`src/rtl/ym3438_pg_detune_apply_if.sv`:
```
// Slot-rate bus between the detune/frequency sources and the PG detune-apply stage.
// master drives the per-slot operands and phase enables; slave returns the phase increment and slot tag.
interface ym3438_pg_detune_apply_if #(
   parameter int INC_WIDTH = 20
);
   logic                 c1;
   logic                 c2;
   logic                 sync;
   logic [10:0]          fnum;
   logic [2:0]           block;
   logic [3:0]           multi;
   logic                 dt_sign;
   logic [4:0]           dt_value;
   logic [INC_WIDTH-1:0] pg_inc;
   logic [4:0]           slot;

   modport master (
      output c1, c2, sync, fnum, block, multi, dt_sign, dt_value,
      input  pg_inc, slot
   );

   modport slave (
      input  c1, c2, sync, fnum, block, multi, dt_sign, dt_value,
      output pg_inc, slot
   );
endinterface

```
`src/rtl/ym3438_pg_detune_apply.sv`:
```
// Applies detune to the per-slot base phase increment and scales it by MULTI (3-slot pipeline).
// Build option: define YM3438_PG_DT_CLAMP_EN to saturate the detune add/sub instead of wrapping.
module ym3438_pg_detune_apply #(
   parameter int SLOTS     = 24,
   parameter int INC_WIDTH = 20
) (
   input  logic                    MCLK,
   input  logic                    IC,
   ym3438_pg_detune_apply_if.slave bus
);

   // Two-phase pipeline: *_m are c1 masters, *_s are c2 slaves.
   logic [16:0] base_m, base_s;
   logic [3:0]  multi0_m, multi0_s;
   logic [16:0] det_m, det_s;
   logic [3:0]  multi1_m, multi1_s;
   logic [INC_WIDTH-1:0] inc_m;
   logic        sync_m;

   logic [17:0] base_full;
   logic [16:0] base_next;
   logic [16:0] det_next;
   logic [20:0] prod;
   logic [20:0] inc_sel;
`ifdef YM3438_PG_DT_CLAMP_EN
   logic [17:0] sum_ext;
   logic [17:0] diff_ext;
`endif

   always_comb begin
      base_full = {7'b0, bus.fnum} << bus.block;
      base_next = 17'(base_full >> 1);
`ifdef YM3438_PG_DT_CLAMP_EN
      sum_ext  = {1'b0, base_s} + {13'b0, bus.dt_value};
      diff_ext = {1'b0, base_s} - {13'b0, bus.dt_value};
      if (bus.dt_sign)
         det_next = diff_ext[17] ? 17'h00000 : diff_ext[16:0];
      else
         det_next = sum_ext[17] ? 17'h1FFFF : sum_ext[16:0];
`else
      det_next = bus.dt_sign ? (base_s - {12'b0, bus.dt_value})
                             : (base_s + {12'b0, bus.dt_value});
`endif
      prod    = {4'b0, det_s} * {17'b0, multi1_s};
      inc_sel = (multi1_s == 4'd0) ? {5'b0, det_s[16:1]} : prod;
   end

   always_ff @(posedge MCLK) begin
      if (!IC) begin
         base_m     <= '0;
         base_s     <= '0;
         multi0_m   <= '0;
         multi0_s   <= '0;
         det_m      <= '0;
         det_s      <= '0;
         multi1_m   <= '0;
         multi1_s   <= '0;
         inc_m      <= '0;
         sync_m     <= 1'b0;
         bus.pg_inc <= '0;
         bus.slot   <= '0;
      end else if (bus.c1) begin
         base_m   <= base_next;
         multi0_m <= bus.multi;
         det_m    <= det_next;
         multi1_m <= multi0_s;
         inc_m    <= INC_WIDTH'(inc_sel);
         // Compare against 1 so an unknown sync is treated as "no sync".
         sync_m   <= (bus.sync === 1'b1);
      end else if (bus.c2) begin
         base_s     <= base_m;
         multi0_s   <= multi0_m;
         det_s      <= det_m;
         multi1_s   <= multi1_m;
         bus.pg_inc <= inc_m;
         // Output tag trails the input slot by the pipeline depth.
         if (sync_m)
            bus.slot <= 5'd3;
         else if (bus.slot == 5'(SLOTS - 1))
            bus.slot <= 5'd0;
         else
            bus.slot <= bus.slot + 5'd1;
      end
   end

endmodule

```
`src/flat_wrapper.sv`:
```
// flat-port wrapper written by rule: the top's interface ports become plain ports
module ym3438_pg_detune_apply_flat 
#(
   parameter int SLOTS     = 24,
   parameter int INC_WIDTH = 20
)
  (MCLK, IC, bus_c1, bus_c2, bus_sync, bus_fnum, bus_block, bus_multi, bus_dt_sign, bus_dt_value, bus_pg_inc, bus_slot);
  ym3438_pg_detune_apply_if #(.INC_WIDTH(INC_WIDTH)) bus_i ();
  input  logic MCLK;
  input  logic IC;
  input wire logic [$bits(bus_i.c1)-1:0] bus_c1;
  input wire logic [$bits(bus_i.c2)-1:0] bus_c2;
  input wire logic [$bits(bus_i.sync)-1:0] bus_sync;
  input wire logic [$bits(bus_i.fnum)-1:0] bus_fnum;
  input wire logic [$bits(bus_i.block)-1:0] bus_block;
  input wire logic [$bits(bus_i.multi)-1:0] bus_multi;
  input wire logic [$bits(bus_i.dt_sign)-1:0] bus_dt_sign;
  input wire logic [$bits(bus_i.dt_value)-1:0] bus_dt_value;
  output wire logic [$bits(bus_i.pg_inc)-1:0] bus_pg_inc;
  output wire logic [$bits(bus_i.slot)-1:0] bus_slot;
  assign bus_i.c1 = bus_c1;
  assign bus_i.c2 = bus_c2;
  assign bus_i.sync = bus_sync;
  assign bus_i.fnum = bus_fnum;
  assign bus_i.block = bus_block;
  assign bus_i.multi = bus_multi;
  assign bus_i.dt_sign = bus_dt_sign;
  assign bus_i.dt_value = bus_dt_value;
  assign bus_pg_inc = bus_i.pg_inc;
  assign bus_slot = bus_i.slot;
  ym3438_pg_detune_apply #(.SLOTS(SLOTS), .INC_WIDTH(INC_WIDTH)) u_core (.MCLK(MCLK), .IC(IC), .bus(bus_i));
endmodule
```
`config.mk`:
```
export PLATFORM = ihp-sg13g2
export DESIGN_NAME = ym3438_pg_detune_apply_flat
export DESIGN_NICKNAME = d
export VERILOG_FILES = /design/src/rtl/ym3438_pg_detune_apply_if.sv /design/src/rtl/ym3438_pg_detune_apply.sv /design/src/flat_wrapper.sv
export SDC_FILE = /design/constraint.sdc
export NUM_CORES = 1
export LEC_CHECK = 0
export BUFFER_PORTS_ARGS = -buffer_cell sg13g2_buf_4
export CORE_MARGIN = 20
export CORE_UTILIZATION = 30
export CTS_CLUSTER_SIZE = 6
export DETAILED_ROUTE_END_ITERATION = 8
export GPL_TIMING_DRIVEN = 0
export PLACE_DENSITY_LB_ADDON = 0.08
export SYNTH_ARGS = -nofsm -noshare
export SYNTH_HDL_FRONTEND = slang
export SYNTH_SLANG_ARGS = --single-unit
```
`constraint.sdc`:
```
create_clock -name MCLK -period 2.7 [get_ports MCLK]
set_input_delay 0 -clock MCLK [delete_from_list [all_inputs] [get_ports MCLK]]
set_output_delay 0 -clock MCLK [all_outputs]
set_load 0.02 [all_outputs]
```
==> reports/metrics.cfg, run 1 <==
[status]
status = complete, but fails checks
violations = max-fanout violations, negative setup slack

[worst_hold_path]
worstHoldStart = bus_block[2]
hp-class = in -> reg

[flow_run]
maxCapViolCount = 0

[grt]
antenna_found_initial = 1
grt_pass1_wl_mm = 68.08
grt-ovfl-total = 0
gr-usage-all-layers_pct = 7.679
grt_max_degree = 17
grt_pass1_vias = 9648

[critical_path]
crit_type = reg -> reg
crit_buf_inv = 5
cp-endpoint = u_core.inc_m[18]
rrSetupSlack_ns = -0.04
worstSetupEndpointType = register
cp_data_required_time_ns = 2.94
reg2reg_from = u_core.det_s[2]
critPathMaxStageDelay_ns = 0.38
startpoint_type = register
crit_fanout = 5
reg2reg_depth = 18
cp-startpoint = u_core.det_s[2]
cp_slowest_cell = a221oi_1
path_cells = buf_8 > buf_2 > a22oi_1 > o21ai_1 > buf_2 > buf_1 > nor2b_1 > a21o_1 > a22oi_1 > a21o_1 > and3_1 > a221oi_1 > buf_2 > a221oi_1 > nor2_1 > a221oi_1 > xor2_1 > a21oi_1
worst-path-stages = 18
crit_family = compound AO/OA/AOI/OAI gates
rr_endpoint = u_core.inc_m[18]
cp.arrival_ns = 2.98

[placed_design]
placed_cells = 1494
post-dp-hpwl_mm = 35.06
gp_congestion = 0.4910
port_buffers = 48
postPlaceCellArea_um2 = 19260

[clocking]
cts_tree = done
path_clk_slew_ns = 0.02
cts_buffers = 49
cts_max_level = 5
cts-root-buf = buf_8
insertion_delay_ns = 0.37
clk_path_buf_depth = 3
cts.sinks = 130

[logic_synthesis]
synth_comb_area_leader = simple AND/OR/NAND/NOR gates
postSynthCellCount = 1239
yosysUniqueCellTypes = 34
synthSimpleGateAreaFrac_pct = 25.59
synth.top_cell.area_share_pct = 37.34
mappedNetlistArea_um2 = 17060
ys_warn_count = 1
synth_area_leaders = dfrbpq_1 (37%), nand2_1 (11%), a21oi_1 (9.0%), xnor2_1 (7.2%), o21ai_1 (4.0%)
synth_compound_area_share_pct = 17.10
synth-xor-area-share_pct = 9.872
muxShareOfSynthArea_pct = 2.872
ys_ff_latch = 130
ys_seq_area_share_pct = 37.34
syn_avg_cell_area_um2 = 13.77
yosysTopAreaCell = dfrbpq_1

[power]
switching_power_w = 0.001039
p_leak_nw = 2202
p_clk_share_pct = 44.8
p_per_area_nw_per_um2 = 253.4
pwr-share-comb_pct = 7.0
seq_power_share_pct = 48.2
swShare_pct = 18.38
p_int_w = 0.004611
vdd_drop_max_uv = 24740

[final_layout]
final_area_um2 = 22300
final_cell_mix = nand2_1 (257), buf_1 (216), a21oi_1 (165)
syn_to_final_growth_pct = 30.75
layout_commonest_cell = nand2_1
antenna_cells = 0
nets = 1687
final_layout_size_suffix_gt1_share_pct = 12.06
fin_cells = 1658

[floorplan]
die_w_um = 278.4
tap_cells = 0
initial_utilization_pct = 30.57
io_pins = 54
die-area_um2 = 77530
core_um2 = 55800
die_h_um = 278.4
rows = 62

[sta]
drv_slew = 0
drv_fanout = 1
hold_ws_ns = 0.02844
min_period_over_period_pct = 101.6
worst_slew_pin_slew_ns = 0.4209
max_freq_mhz = 364.6
timing.final.hold_violations = 0
period_needed_ns = 2.743
rsz0062_at_grt = yes
fin_skew_ns = 0.008233
setup_viol = 2
setup_ws_ns = -0.04307
maxSlewHeadroom_pct = 83.21

[route]
totalWireLength_mm = 45.11
dr.pass1.iters = 4
drt-initial-drc-count = 406
ant_nets = 0
vias_per_cell = 5.746
drc = 0
wl_per_cell_um = 27.21
vias = 9527

-- area by class of cell --
class	instances	area [um2]
buffer	101	1072
inverter	29	159.7
tie	130	943.5
timing repair buffer	242	2651
clock inverter	2	10.89
sequential	130	6374
multi-input combinational	975	9587
fill	3653	33490
clock buffer	49	1504
-- per-layer routing --
layer   vias to the layer above  GRT usage (%)  wire (um)
Metal1                     4986              -          -
Metal2                     4358          19.18      24270
Metal3                      183          12.01      19320
Metal4                        0         0.2895       1517
Metal5                        -              0          0
-- state kept, by name (all words and copies together) (netlist names), 4 cells and up --
name               cells
u_core.bus.slot        5
u_core.multi0_s        4
u_core.inc_m          20
u_core.multi1_m        4
u_core.multi1_s        4
u_core.det_s          17
u_core.bus.pg_inc     20
u_core.base_s         17
u_core.base_m         17
u_core.multi0_m        4
u_core.det_m          17
-- cells in the mapped netlist --
cell      number
nand2_1      267
a21oi_1      170
dfrbpq_1     130
xnor2_1       85
o21ai_1       76
nor2_1        75
buf_1         74
xor2_1        31
nor2b_1       30
inv_1         29
and2_1        27
mux2_1        27
nor3_1        25
a22oi_1       24
nand3_1       24
nand4_1       20
a221oi_1      15
nand2b_1      15
a21o_1        14
buf_2         13
or2_1         11
and3_1         8
buf_8          8
buf_4          6
nor4_1         6
and4_1         5
or4_1          5
nand2_2        4
nand3b_1       4
or3_1          4
buf_16         3
a21oi_2        2
nor2_2         1
tiehi          1
-- worst min path at each step --
stage	endpoint	depth (start not counted)	slack [ns]
after global placement	u_core.multi0_m[1]	3	0.18
after CTS	u_core.base_m[10]	5	0.02
after detailed placement	u_core.multi0_m[2]	3	0.18
after global routing	u_core.bus.slot[4]	6	0.03
final	u_core.base_m[10]	5	0.03
after floorplan	u_core.multi0_m[0]	2	0.11
-- tightest hold or removal path, stage by stage --
cell     delay, ns
buf_1         0.13
a21oi_1       0.10
nand2_1       0.06
o21ai_1       0.04
nor2_1        0.03
-- kinds of logic (layout without fill, tap and decap cells) --
| group | Yosys count | in the layout |
|---|---|---|
| xor gates and xnor gates | 116 | 116 |
| and+or+nand+nor | 531 | 531 |
| buffers and inverters | 133 | 423 |
| AOI/OAI and AO/OA | 301 | 301 |
| DFF | 130 | 130 |
| muxes | 27 | 27 |
| other | 1 | 130 |
-- per-stage QoR --
| stage | util, % | setup slack (ns) | TNS, ns | power, W |
|---|---|---|---|---|
| 2_1_floorplan | - | 0.3475 | 0 | 0.002970 |
| 3_3_place_gp | 33.50 | -0.1702 | -0.4553 | 0.003100 |
| 3_5_place_dp | 34.51 | -0.9036 | -7.160 | 0.003126 |
| 4_1_cts | 39.58 | 0.0006413 | 0 | 0.005695 |
| 5_1_grt | 39.97 | -0.2313 | -1.110 | 0.005847 |
| 6_report | 39.97 | -0.04307 | -0.05266 | 0.005652 |
-- timing repair --
item                                    in CTS  in global routing
resized for setup                           85                 19
endpoints found under the hold margin       13                  0
setup buffers                               86                 31
endpoints found under the setup margin      15                 15
pin swaps                                   56                 52
hold buffers                                12                  0
-- power by group through the flow --
stage,registers [W],clock network (W),logic [W]
after floorplan,0.00274,0,0.000229
after global placement,0.00274,0,0.000355
after detailed placement,0.00275,0,0.000380
after CTS,0.00273,0.00257,0.000396
after global routing,0.00273,0.00267,0.000444
final,0.00272,0.00253,0.000393
No activity file was read; power rests on OpenSTA's default activity.
==> run 2, diff against run 1 <==
--- a/config.mk
+++ b/config.mk
@@ -5,13 +5,14 @@
 export SDC_FILE = /design/constraint.sdc
 export NUM_CORES = 1
 export LEC_CHECK = 0
-export BUFFER_PORTS_ARGS = -buffer_cell sg13g2_buf_4
 export CORE_MARGIN = 20
 export CORE_UTILIZATION = 30
 export CTS_CLUSTER_SIZE = 6
 export DETAILED_ROUTE_END_ITERATION = 8
+export DONT_BUFFER_PORTS = 1
 export GPL_TIMING_DRIVEN = 0
 export PLACE_DENSITY_LB_ADDON = 0.08
+export REMOVE_ABC_BUFFERS = 1
 export SYNTH_ARGS = -nofsm -noshare
 export SYNTH_HDL_FRONTEND = slang
 export SYNTH_SLANG_ARGS = --single-unit
==> run 2 against run 1 <==
Effect of this change: the run ends with negative hold slack, max-fanout violations unresolved; register-to-register slack improved by 0.096 ns; setup slack gained 0.096 ns; largest power group unchanged; via count is 5.2% lower; critical path type unchanged; clock power barely moved.
==> reports/metrics.cfg, run 2 (synthesized netlist as in run 1, its figures left out) <==
[power]
p_leak_nw = 2228
p_per_area_nw_per_um2 = 262.3
vdd_drop_max_uv = 9021

[floorplan]
tap_cells = 0
core_um2 = 55800
io_pins = 54
initial_utilization_pct = 30.57
die-area_um2 = 77530
die_w_um = 278.4
rows = 62
die_h_um = 278.4

[final_layout]
reg_top3 = u_core.bus.pg_inc: 20 flops, u_core.inc_m: 20 flops
syn_to_final_growth_pct = 25.50
antenna_cells = 0
fillers = 3725
final_layout_size_suffix_gt1_share_pct = 6.931
layout_commonest_cell = nand2_1
final_util_pct = 38.37
nets = 1616
fin_cells = 1587
final_cell_mix = nand2_1 (265), a21oi_1 (164), buf_1 (162)
final_area_um2 = 21410

[critical_path]
crit_type = reg -> reg
crit_top_cell = a221oi_1
startpoint_type = register
cp_data_required_time_ns = 2.95
path_cells = buf_8 > buf_16 > buf_2 > a21oi_1 > o21ai_1 > nand3_1 > a21o_1 > a21o_1 > and4_1 > or4_1 > a221oi_1 > buf_2 > a221oi_1 > or3_1 > a221oi_1 > xor2_1 > a21oi_1
crit_buf_inv = 4
cp.arrival_ns = 2.90
crit_family = compound AO/OA/AOI/OAI gates
worstSetupEndpointType = register
crit_fanout = 8
cp_slowest_cell = or4_1
critPathMaxStageDelay_ns = 0.24

[status]
status = complete, but fails checks
violations = negative hold slack, max-fanout violations

[grt]
grtUsagemetal2_pct = 16.22
busiest_layer = Metal2
grtUsagemetal4_pct = 0
grt_max_degree = 84
metal3_usage_pct = 10.66
antenna_found_initial = 0
gr-usage-all-layers_pct = 6.581
grt_pass1_vias = 8979
grt_pass1_wl_mm = 59.58
grt-ovfl-total = 0

[placed_design]
placed_cells = 1358
detailedPlace.worstSlack_ns = -0.6838
gp_congestion = 0.4887
port_buffers = 0
postPlaceCellArea_um2 = 17610
post-dp-hpwl_mm = 27.93

[clocking]
cts_tree = done
cts_buffers = 49
cts-root-buf = buf_8
cts.sinks = 130
holdBufCountCts = 74
insertion_delay_ns = 0.38
path_clk_slew_ns = 0.02
cts_max_level = 5
clk_path_buf_depth = 3

[route]
dr.pass1.iters = 4
ant_nets = 0
drc = 0
vias_per_cell = 5.693
vias = 9034
wl_per_cell_um = 24.73
drt-initial-drc-count = 378
totalWireLength_mm = 39.24

[sta]
setup_ws_ns = 0.05252
max_freq_mhz = 377.7
setup_viol = 0
drv_slew = 0
drv_fanout = 1
rsz0062_at_grt = yes
hold_ws_ns = -0.2437
timing.final.hold_violations = 9
period_needed_ns = 2.647
min_period_over_period_pct = 98.05
fin_skew_ns = 0.009716
maxSlewHeadroom_pct = 83.53
worst_slew_pin_slew_ns = 0.4130

[flow_run]
maxCapViolCount = 0

[worst_hold_path]
hp-class = in -> reg

-- run 2: cell count changes in the layout (fill, tap and decap cells not counted), moves of 2 or more --
cell,change
dlygate4sd3_1,+62
nor3_1,+2
nand2_1,+8
nor2_2,-2
buf_2,-6
nand2_2,-8
nor2_1,+2
buf_4,-56
nor3_2,-2
buf_16,-9
buf_8,-8
buf_1,-54
-- run 2: final timing paths --
path	startpoint	end	slack [ns]	depth (start not counted)
max reg2reg	u_core.multi1_s[1]	u_core.inc_m[18]	0.05	17
max	u_core.multi1_s[1]	u_core.inc_m[18]	0.05	17
min reg2reg	u_core.multi1_m[2]	u_core.multi1_s[2]	0.28	2
min	bus_c1	u_core.inc_m[17]	-0.24	1
-- run 2: layout make-up --
class                   instances  area (um2)  area share, %
inverters                      29       157.9         0.7374
repair buffers                272        2879          13.45
multi-input cells             975        9535          44.54
clock buffers                  49        1504          7.027
clock inverters                 2       10.89        0.05086
flip-flops and latches        130        6376          29.78
tie cells                     130       943.5          4.408
-- run 2: through the flow --
| step | TNS, ns | total power [W] |
|---|---|---|
| 2_1_floorplan | -0.2347 | 0.002936 |
| 3_3_place_gp | -91.43 | 0.003002 |
| 3_5_place_dp | -4.527 | 0.003026 |
| 4_1_cts | 0 | 0.005661 |
| 5_1_grt | -0.8492 | 0.005804 |
| 6_report | 0 | 0.005615 |
-- run 2: report_power, final --
group / internal [W] / switching [W]
combinational: 0.000181 / 0.000187
sequential: 0.00270 / 0.0000343
clock: 0.00176 / 0.000753
total: 0.00464 / 0.000974
-- run 2: layer usage --
metal,wire (um),up-vias
Metal5,0,-
Metal4,851,0
Metal3,17370,141
Metal2,21020,4058
Metal1,-,4835
-- run 2: timing repair --
| action | CTS | global route |
|---|---|---|
| setup buffers | 25 | 77 |
| pin swaps | 22 | 45 |
| endpoints found under the setup margin | 11 | 17 |
| endpoints found under the hold margin | 67 | 8 |
| resized for setup | 31 | 32 |
==> run 3, diff against run 2 <==
==> constraint.sdc (replaced) <==
create_clock -name MCLK -period 2.4 [get_ports MCLK]
set_input_delay 0 -clock MCLK [delete_from_list [all_inputs] [get_ports MCLK]]
set_output_delay 0 -clock MCLK [all_outputs]
set_load 0.02 [all_outputs]
==> run 3 against run 2 <==
Effect of this change: fmax decreased by 0.20%; clock power grew 13%; hold slack better by 0.0019 ns; wire length down 0.77%; sequential share of layout area is 0.45 points higher; setup slack got worse by 0.31 ns; register-to-register slack worse by 0.31 ns; the run ends with negative hold slack, max-fanout violations, negative setup slack unresolved; combinational power up 11%.
==> reports/metrics.cfg, run 3 (synthesized netlist as in run 1, its figures left out) <==
[grt]
grt_max_degree = 84
gr-usage-all-layers_pct = 6.636
antenna_found_initial = 0
grt_pass1_vias = 9050
grt_pass1_wl_mm = 60.04
grt-ovfl-total = 0

[power]
seq_power_share_pct = 48.8
p_per_area_nw_per_um2 = 299.1
p_clk_share_pct = 44.8
pwr-share-comb_pct = 6.5
p_leak_nw = 2244
swShare_pct = 17.39
total_power_w = 0.006310
switching_power_w = 0.001097
vdd_drop_max_uv = 9597
p_int_w = 0.005210

[sta]
hold_ws_ns = -0.2418
maxSlewHeadroom_pct = 82.98
fin_skew_ns = 0.01106
max_freq_mhz = 376.9
setup_viol = 10
setup_ws_ns = -0.2529
rsz0062_at_grt = yes
worst_slew_pin_slew_ns = 0.4268
fin_tns_setup_ns = -1.747
min_period_over_period_pct = 110.5
timing.final.hold_violations = 14
drv_fanout = 1
drv_slew = 0
period_needed_ns = 2.653

[clocking]
clk_path_buf_depth = 3
cts_tree = done
cts_buffers = 49
holdBufCountCts = 68
cts.sinks = 130
path_clk_slew_ns = 0.02
insertion_delay_ns = 0.38
cts_max_level = 5
cts-root-buf = buf_8

[critical_path]
path_cells = buf_8 > buf_16 > buf_16 > a22oi_1 > o21ai_1 > buf_1 > buf_1 > buf_1 > nor2b_2 > a21o_1 > a21oi_2 > and4_1 > or4_1 > a221oi_1 > buf_2 > a221oi_1 > or3_1 > a221oi_1 > xor2_1 > a21oi_1
critPathMaxStageDelay_ns = 0.24
cp.arrival_ns = 2.91
worstSetupEndpointType = register
startpoint_type = register
cp-endpoint = u_core.inc_m[18]
crit_type = reg -> reg
reg2reg_from = u_core.multi1_s[1]
cp_slowest_cell = or4_1
crit_fanout = 6
cp-startpoint = u_core.multi1_s[1]
reg2reg_depth = 20
cp_data_required_time_ns = 2.65
rrSetupSlack_ns = -0.25
rr_endpoint = u_core.inc_m[18]

[floorplan]
die_w_um = 278.4
die-area_um2 = 77530
rows = 62
initial_utilization_pct = 30.57
tap_cells = 0
core_um2 = 55800
io_pins = 54
die_h_um = 278.4

[final_layout]
layout_commonest_cell = nand2_1
multi_input_area_um2 = 9566
antenna_cells = 0
final_layout_size_suffix_gt1_share_pct = 7.166
fillers = 3743
nets = 1578
syn_to_final_growth_pct = 23.68
final_cell_mix = nand2_1 (266), a21oi_1 (161), buf_1 (134)
reg_top3 = u_core.bus.pg_inc: 20 flops, u_core.inc_m: 20 flops
seq_area_um2 = 6378

[route]
wl_per_cell_um = 25.14
totalWireLength_mm = 38.94
drt-initial-drc-count = 374
ant_nets = 0
drc = 0
vias = 8845
vias_per_cell = 5.710
dr.pass1.iters = 4

[status]
violations = negative hold slack, max-fanout violations, negative setup slack
status = complete, but fails checks

[placed_design]
port_buffers = 0
detailedPlace.worstSlack_ns = -0.9838
gp_congestion = 0.4887
post-dp-hpwl_mm = 27.93

[worst_hold_path]
hp-class = in -> reg

[flow_run]
maxCapViolCount = 0

run 3: per-stage QoR:
| stage | cell area [um2] | util (%) | instances |
|---|---|---|---|
| 2_1_floorplan | 16930 | - | 1264 |
| 3_3_place_gp | 16930 | 30.34 | 1264 |
| 3_5_place_dp | 17610 | 31.56 | 1358 |
| 4_1_cts | 20830 | 37.34 | 1524 |
| 5_1_grt | 21100 | 37.81 | 1549 |
| 6_report | 21100 | 37.81 | 1549 |
run 3: worst min path at each step:
stage | startpoint | to | cells after the start
after global routing | bus_c1 | u_core.inc_m[2] | 2
after detailed placement | bus_multi[1] | u_core.multi0_m[1] | 2
after global placement | bus_multi[3] | u_core.multi0_m[3] | 2
final | bus_c1 | u_core.inc_m[17] | 1
after floorplan | bus_c1 | u_core.inc_m[0] | 1
after CTS | bus_c1 | u_core.inc_m[17] | 1
run 3: worst max-delay path: cells and delay by family, from the launching register on:
kind            cells  cell delay (ns)
flops               1             0.21
xor+xnor            1             0.15
buf+inv             7             0.59
simple gates        4             0.57
compound gates      8             0.99
run 3: final cells by class:
type / instances / area share, %
multi-input cells: 975 / 45.34
flip-flops and latches: 130 / 30.23
repair buffers: 234 / 12.02
clock buffers: 49 / 7.130
tie cells: 130 / 4.472
inverters: 29 / 0.7483
clock inverters: 2 / 0.05160
run 3: layer usage:
layer	GRT usage (%)	wire length, um
Metal3	10.68	17230
Metal2	16.45	20960
Metal4	0	755
Metal5	0	2
run 3: power groups by stage:
stage / clock, W / sequential [W] / combinational [W]
after floorplan: 0 / 0.00309 / 0.000210
after global placement: 0 / 0.00311 / 0.000269
after detailed placement: 0 / 0.00310 / 0.000306
after CTS: 0.00288 / 0.00308 / 0.000404
after global routing: 0.00298 / 0.00308 / 0.000462
final: 0.00283 / 0.00308 / 0.000408
run 3: timing repair:
| item | in CTS | in global routing |
|---|---|---|
| setup buffers | 51 | 31 |
| gates resized for setup | 48 | 17 |
| endpoints found under the hold margin | 67 | 13 |
| setup endpoints to repair | 15 | 30 |
| pin swaps | 44 | 25 |
